**src/rtl/pll_vwire_hub_pkg.sv**
```systemverilog
// Shared constants and elaboration helpers for the PLL / virtual-wire hub.
//   ID_W       width of the instance tag at the top of the debug frame
//   frame_len  total debug chain length for a given probe/source width
//   div_of     integer clock ratio, or 0 when the ratio is not usable
package pll_vwire_pkg;

  localparam int ID_W = 32;

  function automatic int frame_len(input int pw, input int w);
    return pw + w + ID_W;
  endfunction

  // Returns 0 for a non-integer or sub-unity ratio; the caller turns a 0
  // into an elaboration error so a bad configuration never builds silently.
  function automatic int div_of(input int in_mhz, input int out_mhz);
    if (out_mhz <= 0 || in_mhz < out_mhz || (in_mhz % out_mhz) != 0)
      return 0;
    return in_mhz / out_mhz;
  endfunction

endpackage

```
**src/rtl/pll_vwire_hub_if.sv**
```systemverilog
// Serial debug chain signals between the host (master) and the hub (slave).
//   dbg_capture  load frame into shadow register
//   dbg_shift    shift shadow one bit toward LSB
//   dbg_update   copy shadow source field to source
//   dbg_tdi      serial data in, enters at MSB
//   dbg_tdo      serial data out = shadow[0]
interface pll_vwire_hub_if;
  logic dbg_capture;
  logic dbg_shift;
  logic dbg_update;
  logic dbg_tdi;
  logic dbg_tdo;

  modport master (
    output dbg_capture, dbg_shift, dbg_update, dbg_tdi,
    input  dbg_tdo
  );

  modport slave (
    input  dbg_capture, dbg_shift, dbg_update, dbg_tdi,
    output dbg_tdo
  );
endinterface

```
**src/rtl/pll_vwire_hub_clk_div_gen.sv**
```systemverilog
// Core clock divider and lock timer.
//   clk      board clock
//   rst_n    asynchronous active-low reset
//   clk_out  clk itself for DIV=1, otherwise a registered divide-by-DIV
//            waveform, low for the first ceil(DIV/2) counts
//   locked   rises LOCK_CYCLES clk edges after reset release, then stays high
module clk_div_gen #(
  parameter int DIV         = 1,
  parameter int LOCK_CYCLES = 16
) (
  input  logic clk,
  input  logic rst_n,
  output logic clk_out,
  output logic locked
);

  generate
    if (DIV == 1) begin : g_pass
      assign clk_out = clk;
    end else begin : g_div
      localparam int CW   = $clog2(DIV);
      localparam int HALF = (DIV + 1) / 2;

      logic [CW-1:0] cnt;
      logic [CW-1:0] cnt_nxt;
      logic          clk_q;

      always_comb begin
        cnt_nxt = cnt + CW'(1);
        if (cnt == CW'(DIV - 1))
          cnt_nxt = '0;
      end

      // clk_q is computed from the next count so it always matches the
      // count held in cnt, keeping the output glitch-free and in phase.
      always_ff @(posedge clk or negedge rst_n) begin
        if (!rst_n) begin
          cnt   <= '0;
          clk_q <= 1'b0;
        end else begin
          cnt   <= cnt_nxt;
          clk_q <= (cnt_nxt >= CW'(HALF));
        end
      end

      assign clk_out = clk_q;
    end
  endgenerate

  // Lock timer: down-counter loaded at reset, terminal count sets locked.
  localparam int LW = (LOCK_CYCLES > 0) ? $clog2(LOCK_CYCLES + 1) : 1;

  logic [LW-1:0] lock_cnt;
  logic          locked_q;

  always_ff @(posedge clk or negedge rst_n) begin
    if (!rst_n) begin
      lock_cnt <= LW'(LOCK_CYCLES);
      locked_q <= 1'b0;
    end else begin
      if (lock_cnt != '0)
        lock_cnt <= lock_cnt - LW'(1);
      locked_q <= locked_q | (lock_cnt <= LW'(1));
    end
  end

  assign locked = locked_q;

endmodule

```
**src/rtl/pll_vwire_hub.sv**
```systemverilog
// Clock-generation and debug-visibility hub.
//   clk      board clock (only clock)       rst_n   async active-low reset
//   clk_out  derived core clock             locked  clk_out stable
//   probe    value sampled on capture       source  host-written value
//   dbg      serial debug chain (slave side)
// Frame layout LSB->MSB: probe, source (WIDTH bits, absent when 0), INSTANCE_ID.
// Debug priority on a single edge: capture > update > shift.
module pll_vwire_hub
  import pll_vwire_pkg::*;
#(
  parameter int                               IN_MHZ      = 50,
  parameter int                               SPEED_MHZ   = 50,
  parameter int                               LOCK_CYCLES = 16,
  parameter int                               PROBE_WIDTH = 32,
  parameter int                               WIDTH       = 0,
  parameter logic [ID_W-1:0]                  INSTANCE_ID = "QONE",
  parameter logic [((WIDTH > 0) ? WIDTH : 1)-1:0] SOURCE_INIT = '0
) (
  input  logic                                 clk,
  input  logic                                 rst_n,
  output logic                                 clk_out,
  output logic                                 locked,
  input  logic [PROBE_WIDTH-1:0]               probe,
  output logic [((WIDTH > 0) ? WIDTH : 1)-1:0] source,
  pll_vwire_hub_if.slave                       dbg
);

  localparam int DIV = div_of(IN_MHZ, SPEED_MHZ);
  localparam int N   = frame_len(PROBE_WIDTH, WIDTH);

  generate
    if (DIV < 1) begin : g_bad_div
      $error("pll_vwire_hub: IN_MHZ/SPEED_MHZ must be an integer >= 1");
    end
    if (PROBE_WIDTH < 1) begin : g_bad_probe
      $error("pll_vwire_hub: PROBE_WIDTH must be >= 1");
    end
  endgenerate

  clk_div_gen #(
    .DIV         (DIV),
    .LOCK_CYCLES (LOCK_CYCLES)
  ) u_clk_div (
    .clk     (clk),
    .rst_n   (rst_n),
    .clk_out (clk_out),
    .locked  (locked)
  );

  logic [N-1:0] shadow;
  logic [N-1:0] cap_frame;

  generate
    if (WIDTH > 0) begin : g_src
      logic [WIDTH-1:0] src_q;

      always_ff @(posedge clk or negedge rst_n) begin
        if (!rst_n)
          src_q <= SOURCE_INIT;
        else if (dbg.dbg_update && !dbg.dbg_capture)
          src_q <= shadow[PROBE_WIDTH +: WIDTH];
      end

      assign source    = src_q;
      assign cap_frame = {INSTANCE_ID, src_q, probe};
    end else begin : g_nosrc
      assign source    = '0;
      assign cap_frame = {INSTANCE_ID, probe};
    end
  endgenerate

  // An update edge freezes the shadow so a coincident shift cannot move the
  // field being copied out.
  always_ff @(posedge clk or negedge rst_n) begin
    if (!rst_n)
      shadow <= '0;
    else if (dbg.dbg_capture)
      shadow <= cap_frame;
    else if (dbg.dbg_shift && !dbg.dbg_update)
      shadow <= {dbg.dbg_tdi, shadow[N-1:1]};
  end

  assign dbg.dbg_tdo = shadow[0];

endmodule

```
**src/flat_wrapper.sv**
```systemverilog
// flat-port wrapper written by rule: the top's interface ports become plain ports
module pll_vwire_hub_flat import pll_vwire_pkg::*;
#(
  parameter int                               IN_MHZ      = 50,
  parameter int                               SPEED_MHZ   = 50,
  parameter int                               LOCK_CYCLES = 16,
  parameter int                               PROBE_WIDTH = 32,
  parameter int                               WIDTH       = 0,
  parameter logic [ID_W-1:0]                  INSTANCE_ID = "    ",
  parameter logic [((WIDTH > 0) ? WIDTH : 1)-1:0] SOURCE_INIT = '0
)
  (clk, rst_n, clk_out, locked, probe, source, dbg_dbg_capture, dbg_dbg_shift, dbg_dbg_update, dbg_dbg_tdi, dbg_dbg_tdo);
  pll_vwire_hub_if dbg_i ();
  input  logic clk;
  input  logic rst_n;
  output logic clk_out;
  output logic locked;
  input  logic [PROBE_WIDTH-1:0] probe;
  output logic [((WIDTH > 0) ? WIDTH : 1)-1:0] source;
  input wire logic [$bits(dbg_i.dbg_capture)-1:0] dbg_dbg_capture;
  input wire logic [$bits(dbg_i.dbg_shift)-1:0] dbg_dbg_shift;
  input wire logic [$bits(dbg_i.dbg_update)-1:0] dbg_dbg_update;
  input wire logic [$bits(dbg_i.dbg_tdi)-1:0] dbg_dbg_tdi;
  output wire logic [$bits(dbg_i.dbg_tdo)-1:0] dbg_dbg_tdo;
  assign dbg_i.dbg_capture = dbg_dbg_capture;
  assign dbg_i.dbg_shift = dbg_dbg_shift;
  assign dbg_i.dbg_update = dbg_dbg_update;
  assign dbg_i.dbg_tdi = dbg_dbg_tdi;
  assign dbg_dbg_tdo = dbg_i.dbg_tdo;
  pll_vwire_hub #(.IN_MHZ(IN_MHZ), .SPEED_MHZ(SPEED_MHZ), .LOCK_CYCLES(LOCK_CYCLES), .PROBE_WIDTH(PROBE_WIDTH), .WIDTH(WIDTH), .INSTANCE_ID(INSTANCE_ID), .SOURCE_INIT(SOURCE_INIT)) u_core (.clk(clk), .rst_n(rst_n), .clk_out(clk_out), .locked(locked), .probe(probe), .source(source), .dbg(dbg_i));
endmodule
```
**config.mk**
```make
export PLATFORM = asap7
export DESIGN_NAME = pll_vwire_hub_flat
export DESIGN_NICKNAME = d
export VERILOG_FILES = /design/src/rtl/pll_vwire_hub_pkg.sv /design/src/rtl/pll_vwire_hub_if.sv /design/src/rtl/pll_vwire_hub_clk_div_gen.sv /design/src/rtl/pll_vwire_hub.sv /design/src/flat_wrapper.sv
export SDC_FILE = /design/constraint.sdc
export NUM_CORES = 1
export LEC_CHECK = 0
export ABC_AREA = 0
export CORE_MARGIN = 1
export CORE_UTILIZATION = 55
export CORNER = WC
export DETAILED_ROUTE_END_ITERATION = 10
export DONT_BUFFER_PORTS = 1
export PLACE_DENSITY = 0.73
export RECOVER_POWER = 25
export SETUP_SLACK_MARGIN = 40.0
export SLEW_MARGIN = 15
export SYNTH_ARGS = -nofsm -noshare
export SYNTH_HDL_FRONTEND = slang
export SYNTH_HIERARCHICAL = 1
export SYNTH_MINIMUM_KEEP_SIZE = 0
export SYNTH_SLANG_ARGS = --single-unit
```
**constraint.sdc**
```tcl
# times in ps, capacitances in fF
create_clock -name clk -period 345 [get_ports clk]
set_input_delay 34.5 -clock clk [delete_from_list [all_inputs] [get_ports clk]]
set_output_delay 34.5 -clock clk [all_outputs]
set_load 5 [all_outputs]
```
== Yosys cells after proc, flatten, opt, wreduce, memory -nomap -nowiden ==
Cells that the tools add are included.

* Output and inout port bits: 4
* Word-level logic and storage cells: 12
* Flip-flop bits (word level): 70

* Bitwise gates (word level): 1
* Add/subtract/negate cells: 1
* Reductions and logical operators: 4
* Order comparisons: 1
* Mux-type cells: 2

{| class="wikitable"
|+ Operators with widths
! operator !! number
|-
| 2-to-1 mux 64 bit || 2
|-
| less-or-equal comparator 5 x 1 -> 1 bit (second input constant) || 1
|-
| nonzero test 5 bit || 1
|-
| subtractor 5 x 1 -> 5 bit (second input constant) || 1
|-
| nonzero test 2 bit || 1
|-
| logical AND 1 bit || 1
|-
| zero test 1 bit || 1
|-
| OR 1 bit || 1
|}

== Logic depth before layout (Yosys ltp) ==
Gate-level depths: netlist of the first run.

* Depth in word-level cells: 4
* Gate-level depth with buffers: 6
* Mapped depth without buffers: 3

== By module ==
Netlist of the first run, hierarchy kept.

{| class="wikitable"
|+ Modules (own cells, without submodules)
! module !! area an instance (um^2) !! instances !! cells each
|-
| pll_vwire_hub || 52.517 || 1 || 354
|-
| clk_div_gen || 4.170 || 1 || 26
|}

==> results.json, run 1 <==
{
  "status": "finished with violations",
  "violations": "max-slew violations",
  "synth.most_common_cell": "DFFASRHQNx1",
  "die_x_um": 12.2,
  "synthToLayoutAreaGrowth_pct": 17.6,
  "route.m3.wl_um": 570,
  "groute.usage.overall": 0.0903,
  "vias": 4074,
  "crit_type": "in2reg",
  "place.gp.congestion": 0.512,
  "p_sw_mw": 0.114,
  "ir_drop_mv": 2.34,
  "endpoint_kind": "register",
  "grt-ovfl-total": 0,
  "clockRootBuffer": "BUFx2",
  "powerDensity_mw_per_mm2": 5500,
  "layout_min_cycle_time_ps": 298,
  "final.period_utilization": 0.865,
  "yosys_warnings": 34,
  "crit_fanout": 42,
  "wl_m4_um": 101,
  "n_fill_cell": 483,
  "cts_setup_buffers": 0,
  "drive_above_1_share": 0.378,
  "clk_latency_ps": 96,
  "drtIter0Drc": 185,
  "finalSetupTns_ps": 0,
  "dp_cells": 465,
  "p_int_mw": 0.252,
  "die_h_um": 12.2,
  "drv_slew": 71,
  "finalHoldViolations": 0,
  "path_clk_slew_ps": 54,
  "core-area_sq_um": 101,
  "postSynthCellCount": 380,
  "antenna_left": 0,
  "switching_share": 0.312,
  "synth_area_sq_um": 56.7,
  "die_area_sq_um": 148,
  "antenna_cells": 0,
  "drcViolationCount": 0,
  "fin_nets": 551,
  "rsz0062_at_grt": "false",
  "cts_tree": "done",
  "cts_sinks": 70,
  "setup_viol": 0,
  "viasPerCell": 6.88,
  "wl_per_cell_um": 1.84,
  "seqPwrFrac": 0.452,
  "fmax_mhz": 3350,
  "avgSynthCellArea_sq_um": 0.149,
  "num_rows": 37,
  "dr.pass1.iters": 4,
  "grt_first_pass_wirelength_um": 1790,
  "async_flop_share": 1.00,
  "combPwrFrac": 0.225,
  "netlist.area_leader.share": 0.468,
  "synth-seq-cells": 70,
  "m2Wirelength_um": 383,
  "slew_headroom": -0.524,
  "p_leak_nw": 583,
  "clockPowerShare": 0.323,
  "h-tree-depth": 3,
  "grt_max_degree": 71,
  "crit_required_ps": 409,
  "synth_top_area_cell": "DFFASRHQNx1",
  "synth_flop_cell": "DFFASRHQNx1",
  "start_util": 0.562,
  "power_mw": 0.367,
  "portBuffers": 0,
  "final_util": 0.661,
  "synthTopCellsByArea": "DFFASRHQNx1 47%, AOI211x1 11%, OA211x2 11%",
  "place_area_sq_um": 56.8,
  "maxCapViolations": 0,
  "wirelength_um": 1090,
  "min_path_type": "in2reg",
  "start_kind": "input port",
  "cts_buffer_depth": 2,
  "fin_skew_ps": 8.87,
  "cts_buffers": 9,
  "io_pins": 42,
  "synth_seq_area_share": 0.468,
  "grt_pass1_vias": 3913,
  "synth_common_cells": "70 x DFFASRHQNx1, 62 x INVx1, 55 x OA211x2",
  "worst_pin_slew_ps": 488,
  "arrival_ps": 362,
  "finalNonFillerCells": 592,
  "synth_cell_types": 26,
  "place.detailed.hpwl_um": 550,
  "design_area_sq_um": 66.6
}
power groups by stage:
stage	clock network, mW	logic (mW)	registers (mW)
floorplan	0.00819	0.0614	0.168
global placement	0	0.0490	0.169
detailed placement	0	0.0494	0.170
CTS	0.119	0.0783	0.165
global route	0.125	0.0874	0.167
finish	0.118	0.0826	0.166
state kept, by name, summed over array words and instances, names as in the netlist:
register / flops
u_core/u_clk_div/locked: 1
u_core/u_clk_div/lock_cnt: 5
u_core/shadow: 64
final cells by class:
cell class / count / area (sq um) / share of cell area
sequential: 70 / 26.5 / 0.398
timing repair buffer: 116 / 8.82 / 0.132
multi-input combinational: 180 / 21.5 / 0.323
tie: 71 / 3.11 / 0.0466
clock inverter: 2 / 0.146 / 0.00219
clock buffer: 14 / 1.39 / 0.0208
inverter: 65 / 2.99 / 0.0448
tap: 74 / 2.16 / 0.0324
cell families (layout without fill, tap and decap cells):
group           count (synthesis)  after routing  share of synthesized area
other cells                     3             71                    0.00231
simple gates                   53             53                     0.0959
compound gates                127            127                      0.283
buf+inv                       127            197                      0.150
flops                          70             70                      0.468
per-layer routing:
metal | part of all wire | GRT usage | vias up
M7 | 0 | 0 | -
M6 | 0 | 0 | 0
M5 | 0.030 | 0.0300 | 0
M4 | 0.093 | 0.0226 | 36
M3 | 0.52 | 0.186 | 251
M2 | 0.35 | 0.205 | 2283
M1 | - | - | 1504
final timing paths:
| check | start | endpoint | slack, ps | depth (start not counted) |
|---|---|---|---|---|
| max in group asynchronous | rst_n | u_core/u_clk_div/lock_cnt[4]$_DFFE_PN1P_ | 48 | 4 |
| hold / removal | dbg_dbg_update | u_core/shadow[41]$_DFFE_PN0P_ | 6 | 3 |
| setup reg to reg | u_core/u_clk_div/lock_cnt[1]$_DFFE_PN0P_ | u_core/u_clk_div/lock_cnt[3]$_DFFE_PN0P_ | 55 | 3 |
| setup / recovery | dbg_dbg_capture | u_core/shadow[26]$_DFFE_PN0P_ | 47 | 7 |
| min in group asynchronous | rst_n | u_core/u_clk_div/lock_cnt[2]$_DFFE_PN0P_ | 118 | 4 |
| hold reg to reg | u_core/u_clk_div/lock_cnt[4]$_DFFE_PN1P_ | u_core/u_clk_div/lock_cnt[4]$_DFFE_PN1P_ | 85 | 1 |
critical path, cell delays in order:
cell      delay [ps]
BUFx2             23
BUFx6f            61
INVx4             56
BUFx6f            53
OA211x2           62
AOI211x1          24
BUFx2             35
cell usage in the layout, fill, tap and decap left out, types with 2 or more instances in the layout:
cell,n
BUFx2,121
INVx3,3
TIEHIx1,70
BUFx6f,4
INVx1,61
NAND2x1,3
AND4x1,32
AND2x2,2
AO21x1,31
OA211x2,55
AND3x1,6
OAI21x1,3
BUFx10,2
OR3x1,5
DFFASRHQNx1,70
AOI211x1,37
metrics by stage:
| step | setup WS (ps) | hold WS, ps |
|---|---|---|
| floorplan | 76.1 | -8.34 |
| global placement | 72.5 | 1.35 |
| detailed placement | 68.7 | 1.37 |
| CTS | 46.6 | -60.0 |
| global route | 32.4 | -0.385 |
| finish | 46.7 | 6.35 |
repair_timing:
action,CTS,global route
hold buffers,101,10
endpoints found under the hold margin,134,46
setup endpoints to repair,0,13
(Power assumes the default switching activity.)
==> run 2, diff against run 1 <==
CORE_ASPECT_RATIO = 1.25   (was default)
==> results.json, run 2 (synthesized netlist as in run 1, its figures left out) <==
{
  "status": "finished with violations",
  "violations": "max-slew violations",
  "viasPerCell": 6.80,
  "clk_latency_ps": 93,
  "cts_setup_buffers": 0,
  "r2r-end": "u_core/u_clk_div/lock_cnt[3]$_DFFE_PN0P_",
  "wirelength_um": 1010,
  "start_kind": "register",
  "finalNonFillerCells": 594,
  "arrival_ps": 352,
  "rrSetupSlack_ps": 59,
  "drtIter0Drc": 107,
  "critPathBufInv": 0,
  "path_depth": 3,
  "reg2regPathDepth": 3,
  "largest_register_ffs": 64,
  "drive_above_1_share": 0.369,
  "final_common_cell": "BUFx2",
  "clockRootBuffer": "BUFx4",
  "dr.pass1.iters": 4,
  "grt_first_pass_wirelength_um": 1690,
  "die_x_um": 11.1,
  "critPathTopFamily": "simple AND/OR/NAND/NOR gates",
  "drcViolationCount": 0,
  "critical_path.max_stage_delay_ps": 126,
  "io_pins": 42,
  "vias": 4041,
  "antenna_cells": 0,
  "worst_pin_slew_ps": 470,
  "grt_max_degree": 71,
  "crit_required_ps": 412,
  "endpoint_kind": "register",
  "final_cell_mix": "107 x BUFx2, 70 x DFFASRHQNx1, 70 x TIEHIx1, 62 x INVx1, 55 x OA211x2",
  "setup_viol": 0,
  "multi_input_area_sq_um": 21.5,
  "pre_cts_slack_ps": 39.2,
  "min_path_type": "in2reg",
  "fmax_mhz": 3500,
  "place.detailed.hpwl_um": 525,
  "rsz0062_at_grt": "false",
  "maxCapViolations": 0,
  "slew_headroom": -0.469,
  "synthToLayoutAreaGrowth_pct": 17.7,
  "antenna_left": 0,
  "setup_ws_ps": 59.4,
  "grt-ovfl-total": 0,
  "num_rows": 41,
  "core-area_sq_um": 99.8,
  "portBuffers": 0,
  "regArea_sq_um": 26.5,
  "ir_drop_mv": 2.13,
  "h-tree-depth": 3,
  "finalSetupTns_ps": 0,
  "place.gp.congestion": 0.513,
  "cts_sinks": 70,
  "n_fill_cell": 477,
  "r2r_start": "u_core/u_clk_div/lock_cnt[1]$_DFFE_PN0P_",
  "cts_buffer_depth": 2,
  "path_clk_slew_ps": 33,
  "final.period_utilization": 0.828,
  "cts_buffers": 9,
  "finalHoldViolations": 0,
  "powerDensity_mw_per_mm2": 5880,
  "crit_type": "reg2reg",
  "critPathLaunch": "u_core/u_clk_div/lock_cnt[1]$_DFFE_PN0P_",
  "dp_cells": 471,
  "drv_slew": 71,
  "layout_min_cycle_time_ps": 286,
  "wl_per_cell_um": 1.71,
  "critPathSlowestCell": "DFFASRHQNx1",
  "fin_skew_ps": 5.49,
  "cts_hold_buf": 102,
  "cts_tree": "done",
  "crit_fanout": 5,
  "grt_pass1_vias": 3791,
  "start_util": 0.568,
  "fin_nets": 545,
  "regMostFlops": "u_core/shadow",
  "crit_chain": "AND3x4 > AND3x1 > OR2x6",
  "p_leak_nw": 584,
  "hold_ws_ps": 9.09,
  "groute.usage.overall": 0.0886,
  "die_area_sq_um": 148,
  "die_h_um": 13.4,
  "endpoint": "u_core/u_clk_div/lock_cnt[3]$_DFFE_PN0P_"
}
==> run 2: changes by cell type in the layout (fill, tap and decap cells not counted), sizes merged <==
cell / before / now
INV: 67 / 66
BUF: 130 / 125
==> run 2: worst min-delay path by stage <==
stage / slack, ps / start / depth (start not counted) / to
after floorplan: -8 / rst_n / 0 / u_core/u_clk_div/lock_cnt[4]$_DFFE_PN1P_
after global placement: 2 / rst_n / 0 / u_core/u_clk_div/lock_cnt[4]$_DFFE_PN1P_
after detailed placement: -1 / rst_n / 0 / u_core/u_clk_div/lock_cnt[4]$_DFFE_PN1P_
after CTS: -52 / probe[21] / 2 / u_core/shadow[21]$_DFFE_PN0P_
after global routing: 6 / dbg_dbg_update / 3 / u_core/shadow[32]$_DFFE_PN0P_
final: 9 / dbg_dbg_update / 3 / u_core/shadow[32]$_DFFE_PN0P_
==> run 2: area by class of cell <==
class | instances | area share
tap | 82 | 0.0358
clock buffer | 15 | 0.0288
clock inverter | 1 | 0.00131
inverter | 65 | 0.0443
sequential | 70 | 0.398
tie | 71 | 0.0465
timing repair buffer | 110 | 0.123
multi-input combinational | 180 | 0.322
==> run 2: report_power, final <==
part           internal [mW]  switching [mW]  leakage [nW]
Clock                 0.0816          0.0643          35.6
Sequential             0.159         0.00660           165
Combinational         0.0387          0.0413           384
Total                  0.280           0.112           584
==> run 2: metrics by stage <==
step | cell area, sq um | power, mW | utilization
after floorplan | 59.7 | 0.238 | -
after global placement | 56.8 | 0.217 | 0.569
after detailed placement | 56.8 | 0.218 | 0.569
after CTS | 66.6 | 0.392 | 0.667
after global routing | 66.7 | 0.405 | 0.669
final | 66.7 | 0.392 | 0.669
==> run 2: tightest hold or removal path: cells and delay by family <==
family / cells / cell delay [ps]
compound gates: 1 / 16
buf+inv: 1 / 28
simple gates: 1 / 45
==> run 2: routing by layer <==
| layer | global-route usage | wire, um | share of wire | vias to the layer above |
|---|---|---|---|---|
| M7 | 0 | 0 | 0 | - |
| M6 | 0 | 0 | 0 | 0 |
| M5 | 0.0441 | 45 | 0.044 | 0 |
| M4 | 0.0292 | 94 | 0.093 | 41 |
| M3 | 0.181 | 539 | 0.53 | 271 |
| M2 | 0.181 | 334 | 0.33 | 2237 |
| M1 | - | - | - | 1492 |
==> run 3, diff against run 2 <==
ABC_AREA = 1   (was 0)
PLACE_DENSITY = 0.76   (was 0.73)
clock period = 240 ps   (was 345 ps; I/O delays follow)
==> results.json, run 3 <==
{
  "clockRootBuffer": "BUFx4",
  "synth_seq_area_share": 0.467,
  "worstHoldEndpoint": "u_core/shadow[61]$_DFFE_PN0P_",
  "fin_skew_ps": 5.52,
  "worst_pin_slew_ps": 318,
  "grt_first_pass_wirelength_um": 1510,
  "antenna_cells": 0,
  "clockPowerShare": 0.334,
  "drive_above_1_share": 0.246,
  "grt_pass1_vias": 3560,
  "regArea_sq_um": 26.5,
  "rrSetupSlack_ps": -12,
  "m2Wirelength_um": 316,
  "finalSetupTns_ps": -79.3,
  "drcViolationCount": 0,
  "seqPwrFrac": 0.437,
  "synth_top_area_cell": "DFFASRHQNx1",
  "netlist.area_leader.share": 0.467,
  "p_int_mw": 0.368,
  "grt-ovfl-total": 0,
  "drv_slew": 0,
  "cts_buffers": 9,
  "switching_share": 0.325,
  "synth.most_common_cell": "NAND2x1",
  "die_h_um": 13.4,
  "synth_common_cells": "96 x NAND2x1, 70 x DFFASRHQNx1, 65 x INVx1",
  "powerDensity_mw_per_mm2": 7940,
  "io_pins": 42,
  "wirelength_um": 841,
  "start_util": 0.569,
  "synth_flop_cell": "DFFASRHQNx1",
  "wl_per_cell_um": 1.36,
  "violations": "negative hold slack, negative setup slack",
  "num_rows": 41,
  "min_from": "dbg_dbg_capture",
  "largest_register_ffs": 64,
  "die_area_sq_um": 148,
  "async_flop_share": 1.00,
  "viasPerCell": 5.71,
  "synth_area_sq_um": 56.8,
  "route.m3.wl_um": 431,
  "setup_ws_ps": -26.1,
  "synthToLayoutAreaGrowth_pct": 21.1,
  "n_fill_cell": 550,
  "arrival_ps": 242,
  "rsz0062_at_grt": "true",
  "grt_max_degree": 71,
  "cts_tree": "done",
  "fin_nets": 572,
  "p_leak_nw": 632,
  "vias": 3536,
  "start_kind": "register",
  "place_area_sq_um": 63.5,
  "synthTopCellsByArea": "DFFASRHQNx1 47%, NAND2x1 15%, OAI21x1 9.9%",
  "synth-seq-cells": 70,
  "regMostFlops": "u_core/shadow",
  "h-tree-depth": 3,
  "hold_ws_ps": -60.3,
  "clk_latency_ps": 90,
  "postSynthCellCount": 418,
  "min_path_type": "in2reg",
  "final_common_cell": "NAND2x1",
  "r2r-end": "u_core/u_clk_div/lock_cnt[3]$_DFFE_PN0P_",
  "yosys_warnings": 34,
  "setup_viol": 5,
  "hold_depth": 2,
  "layout_min_cycle_time_ps": 266,
  "cts_sinks": 70,
  "portBuffers": 0,
  "cts_buffer_depth": 2,
  "die_x_um": 11.1,
  "ir_drop_mv": 3.94,
  "design_area_sq_um": 68.7,
  "synth_cell_types": 19,
  "endpoint_kind": "output pin",
  "crit_required_ps": 216,
  "place.gp.congestion": 0.509,
  "final.period_utilization": 1.11,
  "wl_m4_um": 52,
  "crit_fanout": 2,
  "groute.usage.overall": 0.0769,
  "place.detailed.hpwl_um": 570,
  "status": "finished with violations",
  "finalHoldViolations": 40,
  "drtIter0Drc": 100,
  "r2r_start": "u_core/u_clk_div/lock_cnt[2]$_DFFE_PN0P_",
  "fmax_mhz": 3760,
  "core-area_sq_um": 99.8,
  "p_sw_mw": 0.177,
  "path_clk_slew_ps": 31,
  "maxCapViolations": 0,
  "slew_headroom": 0.00631,
  "combPwrFrac": 0.229,
  "reg2regPathDepth": 3,
  "crit_type": "reg2out",
  "final_cell_mix": "74 x NAND2x1, 70 x DFFASRHQNx1, 70 x TIEHIx1, 50 x INVx1, 48 x OAI21x1",
  "antenna_left": 0,
  "multi_input_area_sq_um": 26.6,
  "avgSynthCellArea_sq_um": 0.136,
  "dr.pass1.iters": 3
}
-- run 3: worst max-delay path by stage --
stage                                                   from                                        to  slack, ps  cells past startpoint
floorplan           u_core/u_clk_div/lock_cnt[0]$_DFFE_PN0P_  u_core/u_clk_div/lock_cnt[3]$_DFFE_PN0P_         -7                      3
global placement    u_core/u_clk_div/lock_cnt[0]$_DFFE_PN0P_  u_core/u_clk_div/lock_cnt[3]$_DFFE_PN0P_        0.2                      3
detailed placement  u_core/u_clk_div/lock_cnt[0]$_DFFE_PN0P_  u_core/u_clk_div/lock_cnt[3]$_DFFE_PN0P_         -8                      3
CTS                        u_core/u_clk_div/locked$_DFF_PN0_                                    locked        -31                      2
global route               u_core/u_clk_div/locked$_DFF_PN0_                                    locked        -41                      2
finish                     u_core/u_clk_div/locked$_DFF_PN0_                                    locked        -26                      2
-- run 3: area by class of cell --
cell class | instances | share of cell area
multi-input combinational | 255 | 0.387
sequential | 70 | 0.386
timing repair buffer | 61 | 0.0772
inverter | 66 | 0.0458
tie | 71 | 0.0452
tap | 82 | 0.0348
clock buffer | 14 | 0.0240
-- run 3: logic make-up after synthesis --
logic type | Yosys count | synth area share
and+or+nand+nor | 164 | 0.258
AOI/OAI and AO/OA | 91 | 0.186
buffers and inverters | 90 | 0.0863
other | 3 | 0.00231
DFF | 70 | 0.467
-- run 3: per-stage QoR --
stage	power [mW]	hold slack [ps]	util	worst slack, ps	cells
finish	0.546	-60.3	0.689	-26.1	619
global placement	0.350	-2.98	0.636	0.214	563
global route	0.567	-67.9	0.689	-40.8	619
CTS	0.547	-70.4	0.681	-31.1	612
floorplan	0.364	-18.8	-	-6.55	486
detailed placement	0.351	-3.29	0.636	-7.62	563
-- run 3: worst max-delay path, stage by stage, from the launching register on --
cell	delay, ps
DFFASRHQNx1	90
INVx1	24
BUFx3	39
-- run 3: metal layers --
metal | up-vias | part of all wire | track usage
M5 | 0 | 0.049 | 0.0332
M7 | - | 0 | 0
M2 | 1955 | 0.38 | 0.168
M1 | 1419 | - | -
M6 | 0 | 0 | 0
M3 | 120 | 0.51 | 0.157
M4 | 42 | 0.062 | 0.0199
-- run 3: power groups by stage --
stage	registers [mW]	logic, mW	clock network, mW
floorplan	0.241	0.112	0.0118
global placement	0.242	0.108	0
detailed placement	0.242	0.109	0
CTS	0.237	0.124	0.185
global route	0.240	0.133	0.193
finish	0.238	0.125	0.182
-- run 3: timing repair --
item,in CTS,in global routing
endpoints found under the setup margin,13,39
setup buffers,2,1
hold buffers,33,6
pin swaps,9,34
hold endpoints to repair,134,40
gates cloned,0,0
